## config.mk

```make
export PLATFORM = ihp-sg13g2
export DESIGN_NAME = wr_full_ctrl
export DESIGN_NICKNAME = d
export VERILOG_FILES = /design/src/rtl/wr_full_ctrl.sv
export SDC_FILE = /design/constraint.sdc
export NUM_CORES = 1
export LEC_CHECK = 0
export BUFFER_PORTS_ARGS = -buffer_cell sg13g2_buf_2
export CAP_MARGIN = 40
export CORE_UTILIZATION = 50
export CTS_CLUSTER_SIZE = 5
export DETAILED_ROUTE_END_ITERATION = 10
export PLACE_DENSITY = 0.83
export SLEW_MARGIN = 25
export SYNTH_ARGS = -nofsm -noshare
export SYNTH_HDL_FRONTEND = slang
export SYNTH_SLANG_ARGS = --single-unit
```

## constraint.sdc

```tcl
create_clock -name Wr_clk -period 1.3 [get_ports Wr_clk]
set_input_delay 0.065 -clock Wr_clk [delete_from_list [all_inputs] [get_ports Wr_clk]]
set_output_delay 0.065 -clock Wr_clk [all_outputs]
set_load 0.05 [all_outputs]
```

## src/rtl/wr_full_ctrl.sv

```systemverilog
// Write-domain pointer controller for an async FIFO: binary/Gray write pointers,
// read-pointer synchroniser, registered full flag and sticky overflow; optional ALMOST_FULL_EN.
module wr_full_ctrl #(
  parameter int Addr_width = 5,
  parameter int AF_margin  = 2
) (
  input  logic                  Wr_clk,
  input  logic                  rst,
  input  logic                  Wr_en,
  input  logic [Addr_width:0]   Rd_point_gray,
  output logic [Addr_width-1:0] Wr_addr,
  output logic [Addr_width:0]   Wr_point,
  output logic                  Mem_wr_en,
  output logic                  Full_sig,
  output logic                  Ovf_err
`ifdef ALMOST_FULL_EN
  ,
  output logic                  Almost_full
`endif
);

  if (Addr_width < 2) begin : g_bad_aw
    $error("wr_full_ctrl: Addr_width must be at least 2");
  end
  if (AF_margin < 0) begin : g_bad_margin
    $error("wr_full_ctrl: AF_margin must not be negative");
  end

  function automatic logic [Addr_width:0] bin2gray(input logic [Addr_width:0] b);
    return b ^ (b >> 1);
  endfunction

  logic [Addr_width:0] wbin_q;
  logic [Addr_width:0] wbin_d;
  logic [Addr_width:0] wgray_q;
  logic [Addr_width:0] wgray_d;
  logic [Addr_width:0] rq1_q;
  logic [Addr_width:0] rq2_q;
  logic [Addr_width:0] full_cmp_s;
  logic                full_q;
  logic                full_d;
  logic                ovf_q;
  logic                ovf_d;
  logic                acc_s;

  // Write acceptance, next pointers and next flag values
  always_comb begin
    acc_s      = Wr_en & ~full_q & ~rst;
    wbin_d     = wbin_q + {{Addr_width{1'b0}}, acc_s};
    wgray_d    = bin2gray(wbin_d);
    // Full when the next write pointer has lapped the synchronised read pointer once.
    full_cmp_s = {~rq2_q[Addr_width:Addr_width-1], rq2_q[Addr_width-2:0]};
    full_d     = (wgray_d == full_cmp_s);
    ovf_d      = ovf_q | (Wr_en & full_q);
  end

  // Pointer, synchroniser and flag registers
  always_ff @(posedge Wr_clk) begin
    if (rst) begin
      wbin_q  <= {(Addr_width+1){1'b0}};
      wgray_q <= {(Addr_width+1){1'b0}};
      rq1_q   <= {(Addr_width+1){1'b0}};
      rq2_q   <= {(Addr_width+1){1'b0}};
      full_q  <= 1'b0;
      ovf_q   <= 1'b0;
    end else begin
      wbin_q  <= wbin_d;
      wgray_q <= wgray_d;
      rq1_q   <= Rd_point_gray;
      rq2_q   <= rq1_q;
      full_q  <= full_d;
      ovf_q   <= ovf_d;
    end
  end

  assign Wr_addr   = wbin_q[Addr_width-1:0];
  assign Wr_point  = wgray_q;
  assign Mem_wr_en = acc_s;
  assign Full_sig  = full_q;
  assign Ovf_err   = ovf_q;

`ifdef ALMOST_FULL_EN
  localparam int PW = Addr_width + 1;
  localparam logic [Addr_width:0] AF_THRESH = PW'((2 ** Addr_width) - AF_margin);

  function automatic logic [Addr_width:0] gray2bin(input logic [Addr_width:0] g);
    logic [Addr_width:0] b;
    b[Addr_width] = g[Addr_width];
    for (int i = Addr_width - 1; i >= 0; i--) begin
      b[i] = b[i+1] ^ g[i];
    end
    return b;
  endfunction

  logic [Addr_width:0] rbin_s;
  logic [Addr_width:0] used_s;
  logic                af_d;
  logic                af_q;

  // Occupancy seen against the synchronised read pointer
  always_comb begin
    rbin_s = gray2bin(rq2_q);
    used_s = wbin_d - rbin_s;
    af_d   = (used_s >= AF_THRESH);
  end

  // Almost-full register
  always_ff @(posedge Wr_clk) begin
    if (rst) begin
      af_q <= 1'b0;
    end else begin
      af_q <= af_d;
    end
  end

  assign Almost_full = af_q;
`endif

endmodule

```

==> flow_metrics.tcl, run 1 <==
set metrics [dict create \
    worstPathCellList "nor2b_1 > nand3_1 > mux2_2 > a21oi_1 > nor4_2" \
    grt_pass1_vias 829 \
    final_util_pct 62.8 \
    final.period_utilization_pct 89.5 \
    grt_max_degree 9 \
    switching_share_pct 15.7 \
    powerDensity_mw_per_mm2 524 \
    p_switching_w 0.000221 \
    cts_buffers 5 \
    cts_hold_buffers 4 \
    setup_viol 0 \
    cts_setup_buffers 0 \
    initial_utilization_pct 52.7 \
    via_per_inst 4.66 \
    worst-slew-pin-transition_ns 0.270 \
    syn_area_per_cell_um2 19.3 \
    ctsRootBufferMaster "buf_2" \
    combPwrFrac_pct 7.5 \
    synth_cell_types 25 \
    firstDrtPassIters 4 \
    cts_max_path_buffers 2 \
    rsz0062_at_grt "no" \
    gp_congestion 0.477 \
    worstPathArrival_ns 1.24 \
    tns_ns 0 \
    final_cell_mix "buf_2, dfrbpq_1, tiehi" \
    via_count 820 \
    drv_fanout 0 \
    critPathSlowestCell "dfrbpq_1" \
    yosys.area.top_type "dfrbpq_1" \
    dieArea_mm2 0.0105 \
    area_growth_pct 19.0 \
    seq_area_frac_synth_pct 54.2 \
    io_buffers 22 \
    hold_path_class "input port to flop" \
    ioPinCount 23 \
    max_stage_delay_ns 0.26 \
    dp_hpwl_um 2270 \
    period_needed_ns 1.16 \
    fillers 237 \
    clock_skew_ns 0.00638 \
    critPathRequiredTime_ns 1.38 \
    ant_nets 0 \
    synthTopCellsByArea "dfrbpq_1, xnor2_1, nor2_1" \
    clock_latency_ns 0.21 \
    core.rowCount 17 \
    drive_above_1_share_pct 18.2 \
    die_h_um 102 \
    startpoint "wbin_q[0]" \
    cap_viol_max_count 0 \
    avgRoutedWirePerCell_um 16.8 \
    startpoint_type "flop" \
    die_w_um 102 \
    max_clock_freq_ghz 0.859 \
    outcome "complete, no violations" \
    grt_pass1_wl_um 4900 \
    diodes 0 \
    syn_inst 117 \
    p_leak_nw 108 \
    hold_viol_final 0 \
    route.detailed.drc 0 \
    total_power_w 0.00141 \
    cts_resized 0 \
    core-area_mm2 0.00429 \
    maxSlewHeadroom_pct 89.2 \
    end_kind "flop" \
    p_int_w 0.00119 \
    yosys_warnings 1 \
    fin_nets 184 \
    min_from "Rd_point_gray[2]" \
    clk_pin_slew_worst_paths_ns 0.07 \
    final_common_cell "buf_2" \
    critical_path_class "flop to flop" \
    cts_sinks 25 \
    pwr-share-clk_pct 17.0 \
    cts_tree "done" \
    grt_antenna_before_repair 0 \
    max-vdd-ir-drop_mv 4.17 \
    track_usage_pct 4.32 \
    slew_viol_final 0 \
    htree_levels 2 \
    drtIter0Drc 35 \
    synthesis.area_mm2 0.00226 \
    rrSetupSlack_ns 0.14 \
    tap-cell-count 0 \
    gr-total-overflow 0 \
    path_max_fanout 7 \
    r2r_start "wbin_q[0]" \
    synth-seq-cells 25 \
    netlist.area_leader.share_pct 54.2 \
    drt-total-wl_um 2950 \
    p_seq_share_pct 75.5 \
]
## power by group through the flow
stage                     Clock, W  Sequential (W)  Combinational (W)
final                     0.000240         0.00107           0.000105
after global routing      0.000280         0.00106           0.000116
after CTS                 0.000250         0.00106           0.000103
after detailed placement         0         0.00109          0.0000954
after global placement           0         0.00109          0.0000937
after floorplan                  0         0.00110          0.0000612
## worst max-delay path: cells and delay by family (launching register included)
family,cells,cell delay [ns]
AOI/OAI and AO/OA,1,0.08
DFF,1,0.26
muxes,1,0.20
and+or+nand+nor,3,0.49
## routing by layer
metal	GRT usage, %	routed length (um)	up-vias
Metal1	-	-	482
Metal2	12.5	1730	313
Metal3	5.76	1100	25
Metal4	0	112	0
Metal5	0	0	-
## cell type report
cell class / instances / area [um2] / area share (%)
Clock buffer: 5 / 45.4 / 1.69
Clock inverter: 3 / 16.3 / 0.607
Inverter: 2 / 10.9 / 0.405
Multi-Input combinational cell: 82 / 880 / 32.7
Sequential cell: 25 / 1220 / 45.5
Tie cell: 25 / 181 / 6.74
Timing Repair Buffer: 34 / 332 / 12.3
## sequential cells by signal, indices dropped and copies added, names as in the netlist
name / flops
rq2_q: 6
Ovf_err: 1
wbin_q: 6
rq1_q: 6
Wr_point: 5
Full_sig: 1
## synth_stat cells, drive strengths merged
master and number:
a21o 1, a21oi 5, a22oi 2, buf 7
dfrbpq 25, inv 2, mux2 2, nand2 1
nand2b 5, nand3 3, nor2 20, nor2b 16
nor3 2, nor4 2, o21ai 2, or3 1
or4 1, tiehi 1, xnor2 11, xor2 8
## worst paths after layout
path | endpoint | depth (start not counted)
setup / recovery | Full_sig | 5
setup reg to reg | Full_sig | 5
hold / removal | rq1_q[2] | 2
hold reg to reg | rq2_q[5] | 1
## cell families after synthesis
family	synth area share, %
other	0.321
AO/OA/AOI/OAI	4.33
buffers and inverters	6.58
AND/OR/NAND/NOR	20.7
flip-flops	54.2
multiplexers	1.69
XOR/XNOR	12.2
## through the flow
step                      std cells  worst slack (ns)  hold WS (ns)  area [um2]
after floorplan                 141            0.0416         0.155        2430
after global placement          163             0.230         0.218        2550
after detailed placement        163             0.177         0.220        2550
after CTS                       175             0.151      0.000268        2670
after global routing            176            0.0497       0.00173        2690
final                           176             0.137        0.0149        2690
(Power assumes the default switching activity.)
==> run 2: changes to the inputs <==
--- a/config.mk
+++ b/config.mk
@@ -11,4 +11,5 @@
 export CTS_CLUSTER_SIZE = 5
 export DETAILED_ROUTE_END_ITERATION = 10
+export HOLD_SLACK_MARGIN = 0.06
 export PLACE_DENSITY = 0.83
 export SLEW_MARGIN = 25
==> constraint.sdc (replaced) <==
create_clock -name Wr_clk -period 1.3 [get_ports Wr_clk]
set_input_delay 0.195 -clock Wr_clk [delete_from_list [all_inputs] [get_ports Wr_clk]]
set_output_delay 0.195 -clock Wr_clk [all_outputs]
set_load 0.05 [all_outputs]
==> run 2 against run 1 <==
Net effect: combinational power is 9% lower; register-to-register slack better by 0.06 ns; sequential share of layout area is 1.2 points higher; die area stayed put; clock power hardly changed; sequential cell count stayed put; count of clock-buffer cells in the layout stayed put; core utilization is 1.6 points lower; largest cell class unchanged; highest routed layer unchanged.
==> flow_metrics.tcl, run 2 (synthesis results as in run 1) <==
set metrics [dict create \
    outcome "complete, no violations" \
    drt-total-wl_um 3050 \
    via_per_inst 4.62 \
    diodes 0 \
    route.detailed.drc 0 \
    worst-slew-pin-transition_ns 0.243 \
    drv_fanout 0 \
    core.rowCount 17 \
    end_kind "flop" \
    maxSlewHeadroom_pct 90.3 \
    dpl_cell_area_mm2 0.00256 \
    grt_max_degree 9 \
    p_int_w 0.00118 \
    rsz0062_at_grt "no" \
    gp_congestion 0.482 \
    combPwrFrac_pct 6.8 \
    tns_ns 0 \
    setup_viol 0 \
    max_clock_freq_ghz 0.908 \
    final_util_pct 61.2 \
    total_power_w 0.00140 \
    critPathRequiredTime_ns 1.39 \
    grt_antenna_before_repair 0 \
    startpoint_type "flop" \
    wl_metal2_um 1870 \
    core-area_mm2 0.00429 \
    fin_nets 181 \
    grt_pass1_wl_um 5240 \
    pwr-share-clk_pct 17.0 \
    final_area_mm2 0.00262 \
    cts_max_path_buffers 2 \
    htree_levels 2 \
    cap_viol_max_count 0 \
    ioPinCount 23 \
    hold_viol_final 0 \
    via_count 799 \
    wl_metal4_um 85 \
    clock_latency_ns 0.20 \
    cts_sinks 25 \
    track_usage_pct 4.65 \
    path_max_fanout 8 \
    gr-total-overflow 0 \
    wl_metal3_um 1090 \
    io_buffers 22 \
    cts_setup_buffers 0 \
    avgRoutedWirePerCell_um 17.6 \
    dp_hpwl_um 2460 \
    p_seq_share_pct 76.2 \
    critical_path_class "flop to flop" \
    area_growth_pct 16.1 \
    drtIter0Drc 53 \
    p_leak_nw 114 \
    initial_utilization_pct 52.7 \
    hold_path_class "input port to flop" \
    slew_viol_final 0 \
    cts_buffers 5 \
    dp.cells 165 \
    max-vdd-ir-drop_mv 4.14 \
    reg.largest.list "rq1_q (6), rq2_q (6), wbin_q (6)" \
    ctsRootBufferMaster "buf_2" \
    drive_above_1_share_pct 18.5 \
    period_needed_ns 1.10 \
    die_h_um 102 \
    final_cell_mix "buf_2, dfrbpq_1, tiehi" \
    clock_skew_ns 0.00289 \
    p_switching_w 0.000217 \
    worstPathArrival_ns 1.19 \
    final_cells 173 \
    cts_tree "done" \
    clk_pin_slew_worst_paths_ns 0.07 \
    dieArea_mm2 0.0105 \
    switching_share_pct 15.5 \
    firstDrtPassIters 4 \
    cts_resized 0 \
    powerDensity_mw_per_mm2 533 \
    die_w_um 102 \
    final.period_utilization_pct 84.7 \
    grt_pass1_vias 853 \
    tap-cell-count 0 \
    cts_hold_buffers 0 \
    ant_nets 0 \
    final_common_cell "buf_2" \
]
run 2: cell count changes in the layout (fill, tap and decap cells not counted):
cell           previous run  this run
buf_1                     7         9
dlygate4sd3_1             5         0
run 2: layout make-up:
| class | instances | area, um2 |
|---|---|---|
| clock inverters | 3 | 16.3 |
| repair buffers | 31 | 265 |
| inverters | 2 | 10.9 |
| clock buffers | 5 | 45.4 |
| tie cells | 25 | 181 |
| fillers | 231 | 1660 |
| multi-input cells | 82 | 880 |
| flip-flops and latches | 25 | 1220 |
run 2: worst max-delay path, stage by stage, from the launching register on:
cell and delay, ns:
dfrbpq_1 0.29, nand3_1 0.18, nor4_2 0.23, nand2_1 0.12, xor2_1 0.12, nor2_1 0.05
run 2: worst paths after layout:
kind | startpoint | to | slack [ns] | depth (start not counted)
worst max register to register | wbin_q[1] | wbin_q[5] | 0.20 | 5
worst min register to register | rq1_q[2] | rq2_q[2] | 0.27 | 1
worst min-delay path | Rd_point_gray[0] | rq1_q[0] | 0.13 | 2
worst max-delay path | wbin_q[1] | wbin_q[5] | 0.20 | 5
run 2: power by group through the flow:
stage / clock network (W) / registers [W] / logic, W
finish: 0.000238 / 0.00107 / 0.0000954
global route: 0.000275 / 0.00106 / 0.000106
CTS: 0.000249 / 0.00106 / 0.0000949
detailed placement: 0 / 0.00109 / 0.0000945
global placement: 0 / 0.00109 / 0.0000926
floorplan: 0 / 0.00110 / 0.0000612
run 2: metrics by stage:
stage	hold slack, ns	setup WS, ns
3_3_place_gp	0.248	0.251
5_1_grt	0.101	0.0648
6_report	0.133	0.199
2_1_floorplan	0.246	0.0416
4_1_cts	0.125	0.189
3_5_place_dp	0.249	0.216
run 2: metal layers:
metal / share of wire [%] / vias up / track usage, %
Metal1: - / 479 / -
Metal2: 61 / 302 / 13.8
Metal3: 36 / 18 / 5.93
Metal4: 2.8 / 0 / 0
Metal5: 0 / - / 0
==> run 3: changes to the inputs <==
PLACE_DENSITY = 0.86   (was 0.83)
clock period = 0.95 ns   (was 1.3 ns; I/O delays follow)
==> run 3 against run 2 <==
Net effect: the run now ends with setup timing unresolved; design area grew 13%; fmax increased by 5.9%; non-clock buffer count is 30 higher; critical path type unchanged; largest power group unchanged.
==> flow_metrics.tcl, run 3 (synthesis results as in run 1) <==
set metrics [dict create \
    ant_nets 0 \
    rsz0062_at_grt "yes" \
    fin_nets 211 \
    p_leak_nw 99.4 \
    final.period_utilization_pct 109 \
    grt_pass1_vias 942 \
    end_kind "flop" \
    grt_max_degree 9 \
    diodes 0 \
    firstDrtPassIters 4 \
    worstPathCellList "nand2b_2 > nor4_2 > buf_1 > nand2_2 > xor2_1 > nor2_1" \
    io_buffers 22 \
    route.detailed.drc 0 \
    drtIter0Drc 77 \
    p_switching_w 0.000320 \
    avgRoutedWirePerCell_um 19.5 \
    period_needed_ns 1.04 \
    tap-cell-count 0 \
    powerDensity_mw_per_mm2 661 \
    outcome "finished, violations left" \
    core.rowCount 17 \
    startpoint_type "flop" \
    p_int_w 0.00165 \
    drt-total-wl_um 3960 \
    cap_viol_max_count 0 \
    die_w_um 102 \
    via_per_inst 4.92 \
    grt_antenna_before_repair 0 \
    fillers 204 \
    final_cell_mix "buf_2, buf_1, tiehi" \
    cts_tree "done" \
    gp_congestion 0.483 \
    max-vdd-ir-drop_mv 4.03 \
    critical_path_class "flop to flop" \
    worst-slew-pin-transition_ns 0.191 \
    cts_max_path_buffers 2 \
    clock_skew_ns 0.00604 \
    area_growth_pct 31.5 \
    drv_fanout 0 \
    clock_latency_ns 0.21 \
    path_max_fanout 5 \
    worstPathArrival_ns 1.13 \
    violations "setup timing" \
    hold_path_class "input port to flop" \
    final_common_cell "buf_2" \
    hold_viol_final 0 \
    p_seq_share_pct 74.2 \
    dieArea_mm2 0.0105 \
    die_h_um 102 \
    via_count 999 \
    critPathSlowestCell "dfrbpq_2" \
    slew_viol_final 0 \
    pwr-share-clk_pct 17.0 \
    htree_levels 2 \
    initial_utilization_pct 52.7 \
    track_usage_pct 5.41 \
    critPathRequiredTime_ns 1.04 \
    maxSlewHeadroom_pct 92.4 \
    layout_setup_ws_ns -0.0901 \
    dp_hpwl_um 2800 \
    reg.largest.list "rq1_q (6), rq2_q (6), wbin_q (6)" \
    final_util_pct 69.3 \
    ctsRootBufferMaster "buf_2" \
    cts_buffers 5 \
    final_cells 203 \
    holdWs_ns 0.107 \
    grt_pass1_wl_um 6040 \
    cts_sinks 25 \
    combPwrFrac_pct 8.8 \
    core-area_mm2 0.00429 \
    ioPinCount 23 \
    setup_viol 8 \
    switching_share_pct 16.3 \
    gr-total-overflow 0 \
    max_clock_freq_ghz 0.961 \
    drive_above_1_share_pct 25.6 \
    dp.cells 173 \
    max_stage_delay_ns 0.21 \
    clk_pin_slew_worst_paths_ns 0.08 \
]
-- run 3: final timing paths --
kind	startpoint	to	slack [ns]	depth (start not counted)
worst max-delay path	Full_sig	wbin_q[5]	-0.09	6
worst min-delay path	rst	Ovf_err	0.11	2
worst max register to register	Full_sig	wbin_q[5]	-0.09	6
worst min register to register	rq1_q[5]	rq2_q[5]	0.26	1
-- run 3: routing by layer --
layer   wire length, um  up-vias  track usage [%]
Metal2             2390      428             16.5
Metal1                -      538                -
Metal4              224        0            0.188
Metal5                0        -                0
Metal3             1350       33             6.44
-- run 3: stage by stage --
stage | area (um2) | setup WS (ns) | setup TNS [ns] | power, W
floorplan | 2460 | -0.0969 | -0.299 | 0.00159
global placement | 2650 | 0.0110 | 0 | 0.00162
detailed placement | 2650 | -0.0494 | -0.135 | 0.00163
CTS | 2800 | -0.0302 | -0.143 | 0.00196
global route | 2970 | -0.132 | -0.876 | 0.00204
finish | 2970 | -0.0901 | -0.420 | 0.00196
-- run 3: final cells by class --
type                    count  area, um2  share of cell area, %
flip-flops and latches     25       1240                   41.6
multi-input cells          82        914                   30.8
repair buffers             61        568                   19.1
tie cells                  25        181                   6.11
clock buffers               5       45.4                   1.53
clock inverters             3       16.3                  0.549
inverters                   2       10.9                  0.366
-- run 3: repair_timing --
action	in CTS	in global routing
pin swaps	5	7
hold endpoints to repair	0	6
hold buffers	0	6
setup endpoints to repair	4	12
resized for setup	4	7
setup buffers	10	7
-- run 3: power by group through the flow --
stage          clock network (W)  registers [W]   logic, W
6_report                0.000334        0.00146   0.000172
5_1_grt                 0.000395        0.00145   0.000187
4_1_cts                 0.000348        0.00146   0.000152
3_5_place_dp                   0        0.00149   0.000144
3_3_place_gp                   0        0.00149   0.000138
2_1_floorplan                  0        0.00150  0.0000867
-- run 3: critical path, delay by kind of cell, from the launching register on --
kind                      cells  cell delay, ns
and+or+nand+nor               4            0.47
DFF                           1            0.21
buffers and inverters         1            0.14
xor gates and xnor gates      1            0.10
